**config.mk**
```make
export PLATFORM = asap7
export DESIGN_NAME = ram16_access_arbiter
export DESIGN_NICKNAME = d
export VERILOG_FILES = /design/src/rtl/ram16_access_arbiter_pkg.sv /design/src/rtl/ram16_access_arbiter_rr_arbiter2.sv /design/src/rtl/ram16_access_arbiter.sv
export SDC_FILE = /design/constraint.sdc
export NUM_CORES = 1
export LEC_CHECK = 0
export BUFFER_PORTS_ARGS = -buffer_cell BUFx2_ASAP7_75t_R
export CORE_AREA = 1 1 12.3 15.3
export CORNER = BC
export DETAILED_ROUTE_END_ITERATION = 8
export DIE_AREA = 0 0 13.3 16.3
export PLACE_DENSITY = 0.84
export SETUP_SLACK_MARGIN = 30.0
export SLEW_MARGIN = 20
export SYNTH_ARGS = -nofsm -noshare
export SYNTH_HDL_FRONTEND = slang
export SYNTH_SLANG_ARGS = --single-unit
```
**constraint.sdc**
```tcl
# times in ps, capacitances in fF
create_clock -name clk -period 290 [get_ports clk]
set_input_delay 43.5 -clock clk [delete_from_list [all_inputs] [get_ports clk]]
set_output_delay 43.5 -clock clk [all_outputs]
set_load 2 [all_outputs]
```
**src/rtl/ram16_access_arbiter_pkg.sv**
```systemverilog
// Shared definitions for the two-requester RAM access arbiter:
// FSM state encoding, requester ids and the wide-access factor.
package ram16_access_arbiter_pkg;

    typedef enum logic [2:0] {
        ST_IDLE = 3'd0,
        ST_ACC0 = 3'd1,
        ST_ACC1 = 3'd2,
        ST_CAP  = 3'd3,
        ST_RESP = 3'd4
    } state_t;

    localparam int   NUM_REQ = 2;
    localparam logic REQ_ID0 = 1'b0;
    localparam logic REQ_ID1 = 1'b1;

    // Requester 1 is treated as the previous winner, so requester 0 wins the first tie.
    localparam logic RESET_LAST_GRANT = REQ_ID1;

    // A requester-side word is this many RAM halfwords.
    localparam int WIDE_FACTOR = 2;

    function automatic logic [NUM_REQ-1:0] id_to_onehot(input logic id);
        return id ? 2'b10 : 2'b01;
    endfunction

endpackage

```
**src/rtl/ram16_access_arbiter_rr_arbiter2.sv**
```systemverilog
// Two-way round-robin arbiter: grants the single requester, or on a tie the one
// that did not win last time. Grants only while enabled.
module rr_arbiter2
    import ram16_access_arbiter_pkg::*;
(
    input  logic               clk,
    input  logic               rst,
    input  logic               en,
    input  logic [NUM_REQ-1:0] req,
    output logic [NUM_REQ-1:0] gnt,
    output logic               gnt_id
);

    logic last_grant;

    // NOTE: every signal written here gets a default first so no latch is inferred.
    always_comb begin
        gnt_id = REQ_ID0;
        gnt    = '0;
        if (en) begin
            case (req)
                2'b01:   gnt_id = REQ_ID0;
                2'b10:   gnt_id = REQ_ID1;
                2'b11:   gnt_id = ~last_grant;
                default: gnt_id = REQ_ID0;
            endcase
            if (|req) begin
                gnt = id_to_onehot(gnt_id);
            end
        end
    end

    // NOTE: sequential state uses non-blocking assignments only.
    always_ff @(posedge clk or posedge rst) begin
        if (rst) begin
            last_grant <= RESET_LAST_GRANT;
        end else if (|gnt) begin
            last_grant <= gnt_id;
        end
    end

endmodule

```
**src/rtl/ram16_access_arbiter.sv**
```systemverilog
// Shares a 16-bit block RAM between two requesters; serialises each request into
// one or two RAM cycles and assembles/splits 32-bit words in either endian order.
module ram16_access_arbiter
    import ram16_access_arbiter_pkg::*;
#(
    parameter int ADDR_W = 4,
    parameter int DATA_W = 16
) (
    input  logic                             clk,
    input  logic                             rst,
    input  logic [NUM_REQ-1:0]               req_valid,
    input  logic [NUM_REQ-1:0]               req_write,
    input  logic [NUM_REQ-1:0]               req_wide,
    input  logic [NUM_REQ*ADDR_W-1:0]        req_addr,
    input  logic [NUM_REQ*WIDE_FACTOR*DATA_W-1:0] req_wdata,
    input  logic                             big_endian,
    output logic [NUM_REQ-1:0]               req_ready,
    output logic                             rsp_valid,
    output logic                             rsp_id,
    output logic [WIDE_FACTOR*DATA_W-1:0]    rsp_rdata,
    output logic [ADDR_W-1:0]                ram_addr,
    output logic                             ram_we,
    output logic [DATA_W-1:0]                ram_wdata,
    input  logic [DATA_W-1:0]                ram_rdata
);

    localparam int WORD_W = WIDE_FACTOR * DATA_W;

    state_t              state_q, state_d;
    logic [NUM_REQ-1:0]  grant;
    logic                grant_id;
    logic                grant_any;
    logic                arb_en;
    logic [ADDR_W-1:0]   grant_addr;

    logic                write_q;
    logic                wide_q;
    logic                be_q;
    logic                id_q;
    logic [ADDR_W-1:0]   addr_q;
    logic [WORD_W-1:0]   wdata_q;
    logic [DATA_W-1:0]   first_rd_q;

    logic [ADDR_W-1:0]   ram_addr_q;
    logic [WORD_W-1:0]   rsp_rdata_q;

    logic [DATA_W-1:0]   wr_hi, wr_lo;
    logic [DATA_W-1:0]   first_half, second_half;
    logic [WORD_W-1:0]   rd_word;

    // Reset gates the enable so no grant pulse escapes while rst is high.
    assign arb_en = (state_q == ST_IDLE) && !rst;

    rr_arbiter2 u_arb (
        .clk    (clk),
        .rst    (rst),
        .en     (arb_en),
        .req    (req_valid),
        .gnt    (grant),
        .gnt_id (grant_id)
    );

    assign grant_any  = |grant;
    assign grant_addr = req_addr[grant_id*ADDR_W +: ADDR_W];
    assign req_ready  = grant;

    always_comb begin
        state_d = state_q;
        case (state_q)
            ST_IDLE: if (grant_any) state_d = ST_ACC0;
            ST_ACC0: state_d = wide_q ? ST_ACC1 : ST_CAP;
            ST_ACC1: state_d = ST_CAP;
            ST_CAP:  state_d = ST_RESP;
            ST_RESP: state_d = ST_IDLE;
            default: state_d = ST_IDLE;
        endcase
    end

    // Big endian puts the upper half at the lower address; narrow writes use the low half.
    assign wr_hi       = wdata_q[WORD_W-1 -: DATA_W];
    assign wr_lo       = wdata_q[DATA_W-1:0];
    assign first_half  = (wide_q && be_q) ? wr_hi : wr_lo;
    assign second_half = be_q ? wr_lo : wr_hi;

    always_comb begin
        ram_wdata = '0;
        case (state_q)
            ST_ACC0: ram_wdata = first_half;
            ST_ACC1: ram_wdata = second_half;
            default: ram_wdata = '0;
        endcase
    end

    assign ram_we   = write_q && ((state_q == ST_ACC0) || (state_q == ST_ACC1));
    assign ram_addr = ram_addr_q;

    always_comb begin
        rd_word = '0;
        if (!write_q) begin
            if (!wide_q) begin
                rd_word = {{DATA_W{1'b0}}, ram_rdata};
            end else if (be_q) begin
                rd_word = {first_rd_q, ram_rdata};
            end else begin
                rd_word = {ram_rdata, first_rd_q};
            end
        end
    end

    assign rsp_valid = (state_q == ST_RESP);
    assign rsp_id    = rsp_valid & id_q;
    assign rsp_rdata = rsp_rdata_q;

    always_ff @(posedge clk or posedge rst) begin
        if (rst) begin
            state_q     <= ST_IDLE;
            ram_addr_q  <= '0;
            rsp_rdata_q <= '0;
        end else begin
            state_q <= state_d;
            if (grant_any) begin
                ram_addr_q <= grant_addr;
            end else if ((state_q == ST_ACC0) && wide_q) begin
                ram_addr_q <= addr_q + ADDR_W'(1);
            end
            if (state_q == ST_CAP) begin
                rsp_rdata_q <= rd_word;
            end
        end
    end

    // NOTE: payload registers carry no reset; they are always loaded at grant before any use.
    always_ff @(posedge clk) begin
        if (grant_any) begin
            write_q <= req_write[grant_id];
            wide_q  <= req_wide[grant_id];
            addr_q  <= grant_addr;
            wdata_q <= req_wdata[grant_id*WORD_W +: WORD_W];
            be_q    <= big_endian;
            id_q    <= grant_id;
        end
        if (state_q == ST_ACC1) begin
            first_rd_q <= ram_rdata;
        end
    end

endmodule

```
## Word-level counts from Yosys, hierarchy flattened

Cells that the tools add are included.

- Add/sub/neg operators: 1
- $mul: 0
- Div/mod/pow operators: 0
- Order comparisons: 1
- Equality and inequality tests: 7
- Shift-type cells: 2
- Muxes and demuxes: 21
- Bitwise logic cells: 2
- Reduce and logical (&&, ||, !) cells: 10

Operators by type and width:

| kind | number |
|---|---|
| $mux W32 | 3 |
| $shiftx A64 B7 Y32 | 1 |
| $mux W16 | 2 |
| $pmux W16 S2 | 1 |
| $pmux W3 S4 | 1 |
| $mux W4 | 2 |
| $shiftx A8 B4 Y4 | 1 |
| $mux W1 | 7 |
| $eq A3 B2 Y1 const B | 2 |
| $mux W2 | 3 |
| $add A4 B1 Y4 const B | 1 |
| $eq A2 B2 Y1 const B | 2 |
| $logic_and A1 B1 Y1 | 4 |
| $reduce_or A2 Y1 | 2 |
| $eq A3 B1 Y1 const B | 1 |
| $eq A3 B3 Y1 const B | 1 |
| $logic_not A3 Y1 | 1 |
| $mux W3 | 1 |
| $lt A1 B2 Y1 const B | 1 |
| $ne A2 B2 Y1 const B | 1 |
| $pmux W1 S2 | 1 |
| $reduce_bool A2 Y1 | 1 |
| $and A1 B1 Y1 | 1 |
| $logic_not A1 Y1 | 1 |
| other kinds (2) | 2 |

- Flip-flop bits (word level): 96
- Bits in latches: 0
- Memory bits (writable): 0
- Memory bits (read-only): 0
- Bits of input ports: 97
- Output and inout port bits: 57
- Logic and storage cells: 55
- Memories: 0

## Depth between registers and ports, before layout

Gate-level depths: netlist of run 1.

- Depth in word-level cells: 9
- Depth in mapped cells: 7
- Mapped depth without buffers: 4

## Cells and area by module

Synthesis of run 1 repeated with hierarchy kept, for this count alone.

- Cell total of the unflattened synthesis: 635
- Area total of the unflattened synthesis: 80.365 sq um

By module, submodules not included:

| module | instances | cells an instance | area each (sq um) | sequential area each (sq um) |
|---|---|---|---|---|
| ram16_access_arbiter | 1 | 624 | 79.213 | 31.114 |
| rr_arbiter2 | 1 | 11 | 1.152 | 0.379 |

## Least setup slack after synthesis of run 1

OpenSTA, ideal clock, no wires.

- Path type: input to output
- Start: in rst
- End: out req_ready[1]
- Arrival: 216.6 ps
- Required time: 246.5 ps
- Setup slack: 29.9 ps
- Stages: 5
- Path buffers: 1
- Path through: INVx1 AND3x4 NAND2x1 INVx1 BUFx2

- Word-level cells in the longest chain between the ends: 3

RTL lines:

| element | line | source |
|---|---|---|
| start, declared | ram16_access_arbiter.sv:10 | `input logic rst,` |
| $logic_not A1 Y1 (no line) | n/a |  |
| $logic_and A1 B1 Y1 | ram16_access_arbiter.sv:52 | `assign arb_en = (state_q == ST_IDLE) && !rst;` |
| $mux W2 | ram16_access_arbiter_rr_arbiter2.sv:20 | `if (en) begin` |
| end, declared | ram16_access_arbiter.sv:17 | `output logic [NUM_REQ-1:0] req_ready,` |

Every way passes these cells.

## Final worst setup path of run 1

- Start: reg state_q[2]
- End: out ram_wdata[6]

- Word-level cells in the longest chain between the ends: 2
- Elaborated cells on any way between the ends: 3
- Those cells by class: eq/ne: 2; mux: 1

RTL lines:

| element | line | source |
|---|---|---|
| start, declared | ram16_access_arbiter.sv:29 | `state_t state_q, state_d;` |
| start signal, assigned | ram16_access_arbiter.sv:120 | `state_q <= state_d;` |
| $eq A3 B2 Y1 or $eq A3 B1 Y1 (tied branches) | ram16_access_arbiter.sv:87 | `case (state_q)` |
| $pmux W16 S2 * | ram16_access_arbiter.sv:87 |  |
| end, declared | ram16_access_arbiter.sv:23 | `output logic [DATA_W-1:0] ram_wdata,` |

Mark *: on every way between the ends. The rest lies on a longest branch, timed or not.

==> report_table.html, run 1 <==
<table>
<tr><th>Metric</th><th>Value</th></tr>
<tr><th colspan="2">Status</th></tr>
<tr><td>Outcome</td><td>complete, no violations</td></tr>
<tr><th colspan="2">Global route</th></tr>
<tr><td>Pin count of the biggest net entering global routing</td><td>51</td></tr>
<tr><td>Total gr overflow</td><td>0</td></tr>
<tr><td>Global-route usage over all layers</td><td>0.107</td></tr>
<tr><td>Global-route wire length before repair</td><td>3.06 mm</td></tr>
<tr><td>Number of global-route vias before repair</td><td>6565</td></tr>
<tr><th colspan="2">Pwr</th></tr>
<tr><td>Fraction of power spent switching nets</td><td>0.409</td></tr>
<tr><td>Total chip power</td><td>3.38 mW</td></tr>
<tr><td>Cell-internal power</td><td>2.00 mW</td></tr>
<tr><td>Relative contribution of sequential cells to total power</td><td>0.320</td></tr>
<tr><td>Power per unit of standard cell area</td><td>32400 mW/mm²</td></tr>
<tr><td>Static leakage power</td><td>55.9 nW</td></tr>
<tr><td>Sw Pwr</td><td>1.38 mW</td></tr>
<tr><td>Clk pwr share</td><td>0.100</td></tr>
<tr><td>Combinational Power Share</td><td>0.581</td></tr>
<tr><td>Peak supply drop</td><td>14.5 mV</td></tr>
<tr><th colspan="2">STA</th></tr>
<tr><td>Max Clock Skew</td><td>3.76 ps</td></tr>
<tr><td>Max_slew headroom</td><td>0.563</td></tr>
<tr><td>RSZ-0062 raised after global routing</td><td>yes</td></tr>
<tr><td>Number of setup violations in the final report</td><td>0</td></tr>
<tr><td>Total negative slack</td><td>0 ps</td></tr>
<tr><td>Min Clock Period, post-route</td><td>266 ps</td></tr>
<tr><td>Share of the clock period used by the worst path after layout</td><td>0.916</td></tr>
<tr><td>Fmax</td><td>3.77 GHz</td></tr>
<tr><td>Number of failing hold endpoints at the final stage</td><td>0</td></tr>
<tr><td>Max Slew Vio Count</td><td>0</td></tr>
<tr><td>Actual transition at the worst max-transition pin</td><td>140 ps</td></tr>
<tr><th colspan="2">Detailed routing</th></tr>
<tr><td>Total via count in the routed design</td><td>6930</td></tr>
<tr><td>Drt first-iter violations</td><td>160</td></tr>
<tr><td>Routed Wire Length</td><td>1.91 mm</td></tr>
<tr><td>Via/cell ratio</td><td>6.85</td></tr>
<tr><td>DRC violations left</td><td>0</td></tr>
<tr><td>Number of iterations in the first detailed-routing pass</td><td>4</td></tr>
<tr><td>Wire per inst</td><td>1.89 µm</td></tr>
<tr><td>Antenna Nets Post-Route</td><td>0</td></tr>
<tr><td>Wire length the detailed router placed on M2</td><td>641 µm</td></tr>
<tr><td>M3 routed WL</td><td>967 µm</td></tr>
<tr><td>Routed M4 length</td><td>224 µm</td></tr>
<tr><th colspan="2">Place</th></tr>
<tr><td>Placer Congestion</td><td>0.563</td></tr>
<tr><td>I/O Buffers</td><td>153</td></tr>
<tr><td>Final HPWL DP</td><td>1.40 mm</td></tr>
<tr><th colspan="2">Worst setup path</th></tr>
<tr><td>Worst-case reg-to-reg path depth</td><td>6</td></tr>
<tr><td>Crit Reg-Reg Startpoint</td><td>state_q[1]$_DFFE_PP0P_</td></tr>
<tr><td>Critical Path End Type</td><td>output port</td></tr>
<tr><td>Timing startpoint of the critical path</td><td>state_q[2]$_DFFE_PP0P_</td></tr>
<tr><td>Worst Setup Path Type</td><td>flip-flop to output port</td></tr>
<tr><td>Critical register-to-register path endpoint</td><td>wdata_q[22]$_DFFE_PP_</td></tr>
<tr><td>Nature of the critical path startpoint</td><td>flip-flop</td></tr>
<tr><td>Worst-case register-to-register setup slack</td><td>67 ps</td></tr>
<tr><td>Arrival time of the worst setup path</td><td>222 ps</td></tr>
<tr><td>Critical path data required time</td><td>247 ps</td></tr>
<tr><td>Critical path fanouts, max</td><td>16</td></tr>
<tr><th colspan="2">Worst hold path</th></tr>
<tr><td>Instance count along the most critical hold path</td><td>2</td></tr>
<tr><td>Class of the tightest hold or removal check</td><td>primary input to flip-flop</td></tr>
<tr><td>Startpoint of the worst hold path</td><td>ram_rdata[14]</td></tr>
<tr><td>Worst hold endpoint</td><td>first_rd_q[14]$_DFFE_PP_</td></tr>
<tr><th colspan="2">Yosys</th></tr>
<tr><td>Post-synth top area share</td><td>0.186</td></tr>
<tr><td>Async set or reset register ratio after synthesis</td><td>0.417</td></tr>
<tr><td>Biggest area consumer among synthesized cells</td><td>DFFHQNx1</td></tr>
<tr><td>Sequential area share after synthesis</td><td>0.359</td></tr>
<tr><td>Number of standard cells after synthesis</td><td>728</td></tr>
<tr><td>Most used flip-flop cell after synthesis</td><td>DFFHQNx1</td></tr>
<tr><td>Cell area after technology mapping</td><td>87.7 µm²</td></tr>
<tr><td>Number of storage elements in the synthesis netlist</td><td>96</td></tr>
<tr><td>Unique masters post-synth</td><td>31</td></tr>
<tr><td>Number of synthesis warnings</td><td>1</td></tr>
<tr><td>Post-synthesis average cell area</td><td>0.121 µm²</td></tr>
<tr><td>Dominant cells by area after synthesis</td><td>DFFHQNx1, DFFASRHQNx1, OAI22x1</td></tr>
<tr><th colspan="2">Die</th></tr>
<tr><td>Area of the die</td><td>217 µm²</td></tr>
<tr><td>Vertical extent of the die</td><td>16.3 µm</td></tr>
<tr><td>Number of core rows</td><td>52</td></tr>
<tr><td>Initial Util</td><td>0.556</td></tr>
<tr><td>Num ports</td><td>154</td></tr>
<tr><td>Die Width</td><td>13.3 µm</td></tr>
<tr><td>CORE AREA</td><td>158 µm²</td></tr>
<tr><th colspan="2">Cells and area</th></tr>
<tr><td>ANT cells</td><td>0</td></tr>
<tr><td>Net count of the finished layout</td><td>999</td></tr>
<tr><td>Layout cell share with drive strength beyond 1</td><td>0.386</td></tr>
<tr><td>Layout area overhead</td><td>19.0%</td></tr>
<tr><th colspan="2">Clock tree</th></tr>
<tr><td>CTS H-Tree Depth</td><td>3</td></tr>
<tr><td>Maximum clock insertion buffer count</td><td>2</td></tr>
<tr><td># clock sinks</td><td>96</td></tr>
<tr><td>Total CTS buffers</td><td>9</td></tr>
<tr><td>CTS hold repair buffers</td><td>0</td></tr>
<tr><td>CTS root buffer</td><td>BUFx4</td></tr>
<tr><td>Clock input transition at the sequential cells of the worst setup and hold paths</td><td>22 ps</td></tr>
<tr><td>TritonCTS clock tree</td><td>built</td></tr>
<tr><td>Worst-skew pair later-pin latency</td><td>49 ps</td></tr>
<tr><th colspan="2">Job</th></tr>
<tr><td># Max-Cap Violations</td><td>0</td></tr>
</table>
[metal layers]
layer  vias to the layer above  share of wire  GRT usage
M1                        2760              -          -
M2                        3599           0.34      0.227
M3                         477           0.51      0.228
M4                          94           0.12     0.0354
M5                           0          0.042     0.0329
M6                           0              0          0
M7                           -              0          0
[power groups by stage]
stage                     logic [mW]  registers, mW  clock network (mW)
after CTS                       1.95           1.08               0.339
after global placement          1.83           1.12                   0
final                           1.96           1.08               0.338
after detailed placement        1.84           1.12                   0
after global routing            2.05           1.10               0.352
after floorplan                 1.59           1.07                   0
[layout make-up]
| class | instances | area [µm²] |
|---|---|---|
| Clock inverter | 2 | 0.190 |
| Tap cell | 104 | 3.03 |
| Sequential cell | 96 | 31.5 |
| Fill cell | 885 | 53.3 |
| Tie cell | 40 | 1.75 |
| Multi-Input combinational cell | 414 | 44.4 |
| Timing Repair Buffer | 189 | 14.9 |
| Inverter | 151 | 6.69 |
| Clock buffer | 14 | 1.87 |
| Timing Repair inverter | 1 | 0.0583 |
[through the flow]
step,hold WS [ps],utilization,worst slack [ps],area (µm²),std cells
floorplan,34.2,-,73.1,89.4,767
global placement,35.0,0.635,49.4,100,977
detailed placement,35.6,0.635,47.7,100,977
CTS,5.99,0.660,27.2,104,1008
global route,4.56,0.662,18.8,104,1011
finish,6.87,0.662,24.4,104,1011
[worst max-delay path by stage]
stage,to,slack (ps)
floorplan,ram_wdata[10],73
global placement,ram_wdata[15],49
detailed placement,ram_wdata[15],48
CTS,ram_wdata[6],27
global route,ram_wdata[6],19
finish,ram_wdata[6],24
[synthesized netlist by cell type (20+ instances only)]
library cell,count
OR3x1,34
AO21x1,71
INVx1,148
DFFASRHQNx1,40
DFFHQNx1,56
OA21x2,27
AND2x2,60
OAI22x1,48
NOR2x1,20
OA211x2,40
BUFx2,46
AOI21x1,52
[critical path, cell delays in order (launching register included)]
cell	delay, ps
DFFASRHQNx1	52
BUFx3	21
NAND2x1	14
BUFx6f	20
OR3x1	16
AOI21x1	8
AO221x1	25
BUFx2	16
[repair_timing]
item	4_1_cts	5_1_grt
gates cloned	2	1
hold endpoints to repair	0	0
setup endpoints to repair	18	18
resized for setup	15	3
setup buffers	13	2
pin swaps	2	2
[cells in the final DEF (no fill, tap or decap), types with 9 or more instances in the layout]
cell type    netlist  routed
BUFx6f             1      10
AND2x2            60      60
AO21x1            71      71
NOR2x1            20      19
DFFASRHQNx1       40      40
OR5x1             16      16
TIEHIx1            1      40
INVx1            148     147
BUFx4              0       9
DFFHQNx1          56      56
OAI22x1           48      48
OA21x2            27      27
BUFx2             46     153
BUFx3             16      27
OR3x1             34      33
OA211x2           40      40
AOI21x1           52      52
AO221x1           16      16
[cells by family (layout without fill, tap and decap cells)]
| logic type | after synthesis | after routing | share of synthesized area |
|---|---|---|---|
| AOI/OAI and AO/OA | 263 | 263 | 0.344 |
| buffers and inverters | 217 | 357 | 0.136 |
| and+or+nand+nor | 149 | 149 | 0.157 |
| DFF | 96 | 96 | 0.359 |
| xor gates and xnor gates | 2 | 2 | 0.00366 |
| other | 1 | 40 | 0.000499 |
[sequential cells by signal (all words and copies together) (netlist names)]
name,flops
addr_q,4
wdata_q,32
u_arb.last_grant,1
first_rd_q,16
be_q,1
state_q,3
wide_q,1
write_q,1
id_q,1
ram_addr,4
rsp_rdata,32
Power figures use the tool's default switching activity.
==> run 2, diff against run 1 <==
- CORE_AREA: 1 1 12.3 15.3 -> 1 1 12 14.9
- DIE_AREA: 0 0 13.3 16.3 -> 0 0 13 15.9
- PLACE_DENSITY: 0.84 -> 0.83
- SYNTH_HIERARCHICAL: default -> 1
- SYNTH_MINIMUM_KEEP_SIZE: default -> 0
==> report_table.html, run 2 <==
<table>
<tr><th>Metric</th><th>Value</th></tr>
<tr><th colspan="2">Status</th></tr>
<tr><td>Outcome</td><td>complete, no violations</td></tr>
<tr><th colspan="2">Clock tree</th></tr>
<tr><td>Worst-skew pair later-pin latency</td><td>49 ps</td></tr>
<tr><td>Total CTS buffers</td><td>9</td></tr>
<tr><td>TritonCTS clock tree</td><td>built</td></tr>
<tr><td># clock sinks</td><td>96</td></tr>
<tr><td>Clock input transition at the sequential cells of the worst setup and hold paths</td><td>25 ps</td></tr>
<tr><td>CTS H-Tree Depth</td><td>3</td></tr>
<tr><td>CTS root buffer</td><td>BUFx4</td></tr>
<tr><td>Maximum clock insertion buffer count</td><td>2</td></tr>
<tr><th colspan="2">STA</th></tr>
<tr><td>Fmax</td><td>3.85 GHz</td></tr>
<tr><td>Number of setup violations in the final report</td><td>0</td></tr>
<tr><td>Total negative slack</td><td>0 ps</td></tr>
<tr><td>Min Clock Period, post-route</td><td>260 ps</td></tr>
<tr><td>Max Slew Vio Count</td><td>0</td></tr>
<tr><td>Max Clock Skew</td><td>3.79 ps</td></tr>
<tr><td>Actual transition at the worst max-transition pin</td><td>134 ps</td></tr>
<tr><td>Share of the clock period used by the worst path after layout</td><td>0.896</td></tr>
<tr><td>RSZ-0062 raised after global routing</td><td>yes</td></tr>
<tr><td>Max_slew headroom</td><td>0.583</td></tr>
<tr><td>Number of failing hold endpoints at the final stage</td><td>0</td></tr>
<tr><th colspan="2">Worst setup path</th></tr>
<tr><td>Critical path fanouts, max</td><td>16</td></tr>
<tr><td>Arrival time of the worst setup path</td><td>216 ps</td></tr>
<tr><td>Worst-case reg-to-reg path depth</td><td>7</td></tr>
<tr><td>Worst Setup Path Type</td><td>flip-flop to output port</td></tr>
<tr><td>Worst-case register-to-register setup slack</td><td>41 ps</td></tr>
<tr><td>Crit Reg-Reg Startpoint</td><td>state_q[0]$_DFFE_PP0P_</td></tr>
<tr><td>Critical Path End Type</td><td>output port</td></tr>
<tr><td>Nature of the critical path startpoint</td><td>flip-flop</td></tr>
<tr><td>Critical path data required time</td><td>247 ps</td></tr>
<tr><td>Critical register-to-register path endpoint</td><td>ram_addr[3]$_DFFE_PP0P_</td></tr>
<tr><th colspan="2">Detailed routing</th></tr>
<tr><td>Routed Wire Length</td><td>1.80 mm</td></tr>
<tr><td>Total via count in the routed design</td><td>6170</td></tr>
<tr><td>DRC violations left</td><td>0</td></tr>
<tr><td>Drt first-iter violations</td><td>190</td></tr>
<tr><td>Antenna Nets Post-Route</td><td>0</td></tr>
<tr><td>Number of iterations in the first detailed-routing pass</td><td>4</td></tr>
<tr><td>Wire per inst</td><td>1.96 µm</td></tr>
<tr><td>Via/cell ratio</td><td>6.70</td></tr>
<tr><th colspan="2">Cells and area</th></tr>
<tr><td>ANT cells</td><td>0</td></tr>
<tr><td>Layout area overhead</td><td>20.9%</td></tr>
<tr><td>Final design utilization</td><td>0.644</td></tr>
<tr><td>Leading cell types in the layout, fill and taps excluded</td><td>BUFx2, AO21x1, INVx1, AND2x2, DFFHQNx1</td></tr>
<tr><td>Leading cell type in the layout, fill and taps excluded</td><td>BUFx2</td></tr>
<tr><td>Number of fill cells in the layout</td><td>793</td></tr>
<tr><td>Layout cell share with drive strength beyond 1</td><td>0.438</td></tr>
<tr><td>Net count of the finished layout</td><td>911</td></tr>
<tr><th colspan="2">Yosys</th></tr>
<tr><td>Dominant cells by area after synthesis</td><td>DFFHQNx1, DFFASRHQNx1, AO21x1</td></tr>
<tr><td>Most frequent cells after synthesis</td><td>AO21x1, INVx1, AND2x2</td></tr>
<tr><td>Post-synth top area share</td><td>0.203</td></tr>
<tr><td>Unique masters post-synth</td><td>32</td></tr>
<tr><td>Number of storage elements in the synthesis netlist</td><td>96</td></tr>
<tr><td>Number of standard cells after synthesis</td><td>635</td></tr>
<tr><td>Biggest area consumer among synthesized cells</td><td>DFFHQNx1</td></tr>
<tr><td>Most used flip-flop cell after synthesis</td><td>DFFHQNx1</td></tr>
<tr><td>Sequential area share after synthesis</td><td>0.392</td></tr>
<tr><td>Most frequently used cell type in the post-synthesis netlist</td><td>AO21x1</td></tr>
<tr><td>Number of synthesis warnings</td><td>33</td></tr>
<tr><td>Post-synthesis average cell area</td><td>0.127 µm²</td></tr>
<tr><td>Async set or reset register ratio after synthesis</td><td>0.417</td></tr>
<tr><td>Cell area after technology mapping</td><td>80.4 µm²</td></tr>
<tr><th colspan="2">Die</th></tr>
<tr><td>Area of the die</td><td>207 µm²</td></tr>
<tr><td>Number of core rows</td><td>51</td></tr>
<tr><td>Vertical extent of the die</td><td>15.9 µm</td></tr>
<tr><td>Initial Util</td><td>0.532</td></tr>
<tr><td>CORE AREA</td><td>151 µm²</td></tr>
<tr><td>Num ports</td><td>154</td></tr>
<tr><td>Die Width</td><td>13 µm</td></tr>
<tr><th colspan="2">Place</th></tr>
<tr><td>Placer Congestion</td><td>0.556</td></tr>
<tr><td>Final HPWL DP</td><td>1.29 mm</td></tr>
<tr><td>I/O Buffers</td><td>153</td></tr>
<tr><th colspan="2">Worst hold path</th></tr>
<tr><td>Instance count along the most critical hold path</td><td>2</td></tr>
<tr><td>Worst hold endpoint</td><td>first_rd_q[8]$_DFFE_PP_</td></tr>
<tr><td>Startpoint of the worst hold path</td><td>ram_rdata[8]</td></tr>
<tr><td>Class of the tightest hold or removal check</td><td>primary input to flip-flop</td></tr>
<tr><th colspan="2">Job</th></tr>
<tr><td># Max-Cap Violations</td><td>0</td></tr>
<tr><th colspan="2">Pwr</th></tr>
<tr><td>Total chip power</td><td>3.06 mW</td></tr>
<tr><td>Peak supply drop</td><td>11.8 mV</td></tr>
<tr><td>Power per unit of standard cell area</td><td>31500 mW/mm²</td></tr>
<tr><td>Static leakage power</td><td>53.2 nW</td></tr>
<tr><th colspan="2">Global route</th></tr>
<tr><td>Global-route wire length before repair</td><td>2.88 mm</td></tr>
<tr><td>Pin count of the biggest net entering global routing</td><td>50</td></tr>
<tr><td>Global-route usage over all layers</td><td>0.108</td></tr>
<tr><td>Total gr overflow</td><td>0</td></tr>
<tr><td>Number of global-route vias before repair</td><td>6145</td></tr>
</table>
[run 2: changes by cell type after synthesis, moves of 17 or more]
| cell | before | now |
|---|---|---|
| OR3x1 | 34 | 17 |
| AO21x1 | 71 | 107 |
| AND2x2 | 60 | 89 |
| AOI21x1 | 52 | 6 |
| INVx1 | 148 | 96 |
| OA211x2 | 40 | 20 |
[run 2: metal layers]
layer  track usage  routed length (µm)
M3           0.241                 955
M4          0.0384                 198
M2           0.209                 558
M5          0.0352                  88
M6               0                   0
M7               0                   0
[run 2: cell families after synthesis]
group,count (synthesis),synth area share
other,2,0.00109
and+or+nand+nor,162,0.178
DFF,96,0.392
xor gates and xnor gates,2,0.00399
AOI/OAI and AO/OA,222,0.314
buffers and inverters,151,0.110
[run 2: worst max path at each step]
stage                                 from                       to
floorplan                              rst    wdata_q[14]$_DFFE_PP_
global placement                       rst  ram_addr[3]$_DFFE_PP0P_
detailed placement                     rst  ram_addr[3]$_DFFE_PP0P_
CTS                 state_q[1]$_DFFE_PP0P_             ram_wdata[8]
global route        state_q[0]$_DFFE_PP0P_            ram_wdata[15]
finish              state_q[0]$_DFFE_PP0P_            ram_wdata[15]
[run 2: critical path, stage by stage (launching register included)]
cell         delay, ps
DFFASRHQNx1         52
BUFx3               23
AND3x4              30
AO32x1              26
OA21x2              18
BUFx2               16
[run 2: area by class of cell]
type                            instances  area (µm²)  area share
Clock buffer                           10        1.15      0.0119
Clock inverter                          6       0.773     0.00795
Inverter                              100        4.52      0.0465
Multi-Input combinational cell        390        40.9       0.420
Sequential cell                        96        31.5       0.324
Tap cell                              102        2.97      0.0306
Tie cell                               40        1.75      0.0180
Timing Repair Buffer                  177        13.6       0.140
[run 2: per-stage QoR]
| stage | hold WS, ps | worst slack (ps) | cells | area [µm²] |
|---|---|---|---|---|
| 2_1_floorplan | 27.7 | 45.0 | 673 | 82.1 |
| 3_3_place_gp | 38.1 | 42.6 | 889 | 93.0 |
| 3_5_place_dp | 38.6 | 38.7 | 889 | 93.0 |
| 4_1_cts | 1.06 | 30.3 | 919 | 96.8 |
| 5_1_grt | 2.44 | 23.8 | 921 | 97.2 |
| 6_report | 5.47 | 30.3 | 921 | 97.2 |
[run 2: timing repair]
action,4_1_cts,5_1_grt
hold buffers,1,1
setup buffers,9,1
endpoints found under the hold margin,1,1
setup endpoints to repair,17,17
cloned,4,0
pin swaps,2,2
gates resized for setup,7,6
[run 2: power by group]
part           total, mW  internal, mW  switching, mW
registers           1.04         0.879          0.164
logic               1.72         0.860          0.859
clock network      0.298         0.113          0.185
total               3.06          1.85           1.21
==> run 3, diff against run 2 <==
- CELL_PAD_IN_SITES_DETAIL_PLACEMENT: default -> 0
- CELL_PAD_IN_SITES_GLOBAL_PLACEMENT: default -> 1
- CORE_AREA: 1 1 12 14.9 -> 1 1 13.5 16.8
- DIE_AREA: 0 0 13 15.9 -> 0 0 14.5 17.8
==> report_table.html, run 3 (same netlist as run 2, synthesis figures left out) <==
<table>
<tr><th>Metric</th><th>Value</th></tr>
<tr><th colspan="2">Status</th></tr>
<tr><td>Outcome</td><td>complete, no violations</td></tr>
<tr><th colspan="2">Place</th></tr>
<tr><td>Placer Congestion</td><td>0.541</td></tr>
<tr><td>Cell area after placement</td><td>93.4 µm²</td></tr>
<tr><td>Final HPWL DP</td><td>1.31 mm</td></tr>
<tr><td>I/O Buffers</td><td>153</td></tr>
<tr><td>Placed cell count</td><td>904</td></tr>
<tr><td>Post-place setup slack</td><td>44.5 ps</td></tr>
<tr><th colspan="2">Detailed routing</th></tr>
<tr><td>Routed Wire Length</td><td>1.88 mm</td></tr>
<tr><td>Wire length the detailed router placed on M2</td><td>613 µm</td></tr>
<tr><td>Total via count in the routed design</td><td>6241</td></tr>
<tr><td>DRC violations left</td><td>0</td></tr>
<tr><td>Drt first-iter violations</td><td>152</td></tr>
<tr><td>Routed M4 length</td><td>180 µm</td></tr>
<tr><td>Wire per inst</td><td>1.99 µm</td></tr>
<tr><td>Via/cell ratio</td><td>6.60</td></tr>
<tr><td>Number of iterations in the first detailed-routing pass</td><td>4</td></tr>
<tr><td>M3 routed WL</td><td>991 µm</td></tr>
<tr><td>Antenna Nets Post-Route</td><td>0</td></tr>
<tr><th colspan="2">Worst setup path</th></tr>
<tr><td>Crit Reg-Reg Startpoint</td><td>state_q[0]$_DFFE_PP0P_</td></tr>
<tr><td>Critical register-to-register path endpoint</td><td>ram_addr[0]$_DFFE_PP0P_</td></tr>
<tr><td>Nature of the critical path startpoint</td><td>flip-flop</td></tr>
<tr><td>Timing startpoint of the critical path</td><td>state_q[0]$_DFFE_PP0P_</td></tr>
<tr><td>Worst-case register-to-register setup slack</td><td>34 ps</td></tr>
<tr><td>Worst-case reg-to-reg path depth</td><td>9</td></tr>
<tr><td>Critical path data required time</td><td>327 ps</td></tr>
<tr><td>Critical Path End Type</td><td>flip-flop</td></tr>
<tr><td>Arrival time of the worst setup path</td><td>293 ps</td></tr>
<tr><td>Worst Setup Path Type</td><td>flip-flop to flip-flop</td></tr>
<tr><td>Critical path fanouts, max</td><td>10</td></tr>
<tr><th colspan="2">Cells and area</th></tr>
<tr><td>Leading cell type in the layout, fill and taps excluded</td><td>BUFx2</td></tr>
<tr><td>Net count of the finished layout</td><td>922</td></tr>
<tr><td>Leading cell types in the layout, fill and taps excluded</td><td>BUFx2, AO21x1, INVx1, AND2x2, DFFHQNx1</td></tr>
<tr><td>Layout cell share with drive strength beyond 1</td><td>0.445</td></tr>
<tr><td>Non-filler cells, final</td><td>946</td></tr>
<tr><td>Cell area after layout</td><td>98.7 µm²</td></tr>
<tr><td>Layout area overhead</td><td>22.8%</td></tr>
<tr><td>ANT cells</td><td>0</td></tr>
<tr><th colspan="2">Worst hold path</th></tr>
<tr><td>Instance count along the most critical hold path</td><td>2</td></tr>
<tr><td>Startpoint of the worst hold path</td><td>big_endian</td></tr>
<tr><td>Class of the tightest hold or removal check</td><td>primary input to flip-flop</td></tr>
<tr><td>Worst hold endpoint</td><td>be_q$_DFFE_PP_</td></tr>
<tr><th colspan="2">Die</th></tr>
<tr><td>Num ports</td><td>154</td></tr>
<tr><td>Vertical extent of the die</td><td>17.8 µm</td></tr>
<tr><td>Die Width</td><td>14.5 µm</td></tr>
<tr><td>Area of the die</td><td>258 µm²</td></tr>
<tr><td>CORE AREA</td><td>195 µm²</td></tr>
<tr><td>Number of core rows</td><td>58</td></tr>
<tr><td>Initial Util</td><td>0.411</td></tr>
<tr><th colspan="2">Global route</th></tr>
<tr><td>Pin count of the biggest net entering global routing</td><td>50</td></tr>
<tr><td>Number of global-route vias before repair</td><td>6052</td></tr>
<tr><td>Global-route usage over all layers</td><td>0.0854</td></tr>
<tr><td>Global-route wire length before repair</td><td>2.85 mm</td></tr>
<tr><td>Total gr overflow</td><td>0</td></tr>
<tr><th colspan="2">STA</th></tr>
<tr><td>Actual transition at the worst max-transition pin</td><td>142 ps</td></tr>
<tr><td>Max Clock Skew</td><td>3.42 ps</td></tr>
<tr><td>RSZ-0062 raised after global routing</td><td>yes</td></tr>
<tr><td>Total negative slack</td><td>0 ps</td></tr>
<tr><td>Max_slew headroom</td><td>0.557</td></tr>
<tr><td>Fmax</td><td>3.90 GHz</td></tr>
<tr><td>Share of the clock period used by the worst path after layout</td><td>0.884</td></tr>
<tr><td>Worst hold slack</td><td>5.72 ps</td></tr>
<tr><td>Min Clock Period, post-route</td><td>256 ps</td></tr>
<tr><td>Worst path setup slack after routing</td><td>33.6 ps</td></tr>
<tr><td>Max Slew Vio Count</td><td>0</td></tr>
<tr><td>Number of failing hold endpoints at the final stage</td><td>0</td></tr>
<tr><td>Number of setup violations in the final report</td><td>0</td></tr>
<tr><th colspan="2">Job</th></tr>
<tr><td># Max-Cap Violations</td><td>0</td></tr>
<tr><th colspan="2">Clock tree</th></tr>
<tr><td>TritonCTS clock tree</td><td>built</td></tr>
<tr><td>Total CTS buffers</td><td>9</td></tr>
<tr><td>CTS H-Tree Depth</td><td>3</td></tr>
<tr><td>Maximum clock insertion buffer count</td><td>2</td></tr>
<tr><td>Worst-skew pair later-pin latency</td><td>50 ps</td></tr>
<tr><td># clock sinks</td><td>96</td></tr>
<tr><td>CTS root buffer</td><td>BUFx4</td></tr>
<tr><td>Clock input transition at the sequential cells of the worst setup and hold paths</td><td>20 ps</td></tr>
<tr><th colspan="2">Pwr</th></tr>
<tr><td>Peak supply drop</td><td>6.33 mV</td></tr>
<tr><td>Power per unit of standard cell area</td><td>31400 mW/mm²</td></tr>
<tr><td>Static leakage power</td><td>54.6 nW</td></tr>
</table>
[run 3: changes by cell type in the layout (fill, tap and decap cells not counted), sizes merged]
cell / delta
BUF: +7
AND3: +5
CKINVDC: -1
[run 3: report_power, final]
part	internal [mW]	switching (mW)	total [mW]
combinational	0.890	0.882	1.77
clock	0.115	0.174	0.289
sequential	0.880	0.155	1.03
[run 3: timing repair]
item / 4_1_cts / 5_1_grt
pin swaps: 3 / 11
hold endpoints to repair: 1 / 0
gates resized for setup: 4 / 15
setup endpoints to repair: 17 / 38
setup buffers: 6 / 8
gates cloned: 1 / 9
hold buffers: 2 / 0
[run 3: layer usage]
metal / share of wire / global-route usage / vias to the layer above
M1: - / - / 2488
M2: 0.33 / 0.164 / 3271
M3: 0.53 / 0.184 / 382
M4: 0.096 / 0.0310 / 100
M5: 0.052 / 0.0370 / 0
M6: 0 / 0 / 0
M7: 0 / 0 / -
[run 3: area by class of cell]
type,count,area [µm²]
repair buffers,182,14.2
repair inverters,1,0.0583
inverters,100,4.49
clock inverters,4,0.350
multi-input cells,395,41.6
clock buffers,12,1.30
tie cells,40,1.75
well taps,116,3.38
fillers,1068,96.6
flip-flops and latches,96,31.5
[run 3: how the worst max path moves through the flow]
stage	to	depth (start not counted)	slack [ps]
after floorplan	wdata_q[14]$_DFFE_PP_	9	45
after global placement	ram_wdata[3]	5	48
after detailed placement	ram_wdata[4]	5	44
after CTS	ram_wdata[4]	5	27
after global routing	ram_wdata[13]	4	27
final	ram_addr[0]$_DFFE_PP0P_	9	34
[run 3: worst max-delay path, cell delays in order, from the launching register on]
cell and delay, ps:
DFFASRHQNx1 52, BUFx6f 21, BUFx3 17, AND4x1 17, OA211x2 33, BUFx6f 18
OR2x2 25, OA211x2 33, AOI21x1 11, AO21x1 15
[run 3: metrics by stage]
step | power, mW | utilization
after floorplan | 2.44 | -
after global placement | 2.66 | 0.478
after detailed placement | 2.68 | 0.478
after CTS | 3.00 | 0.493
after global routing | 3.21 | 0.505
final | 3.10 | 0.505
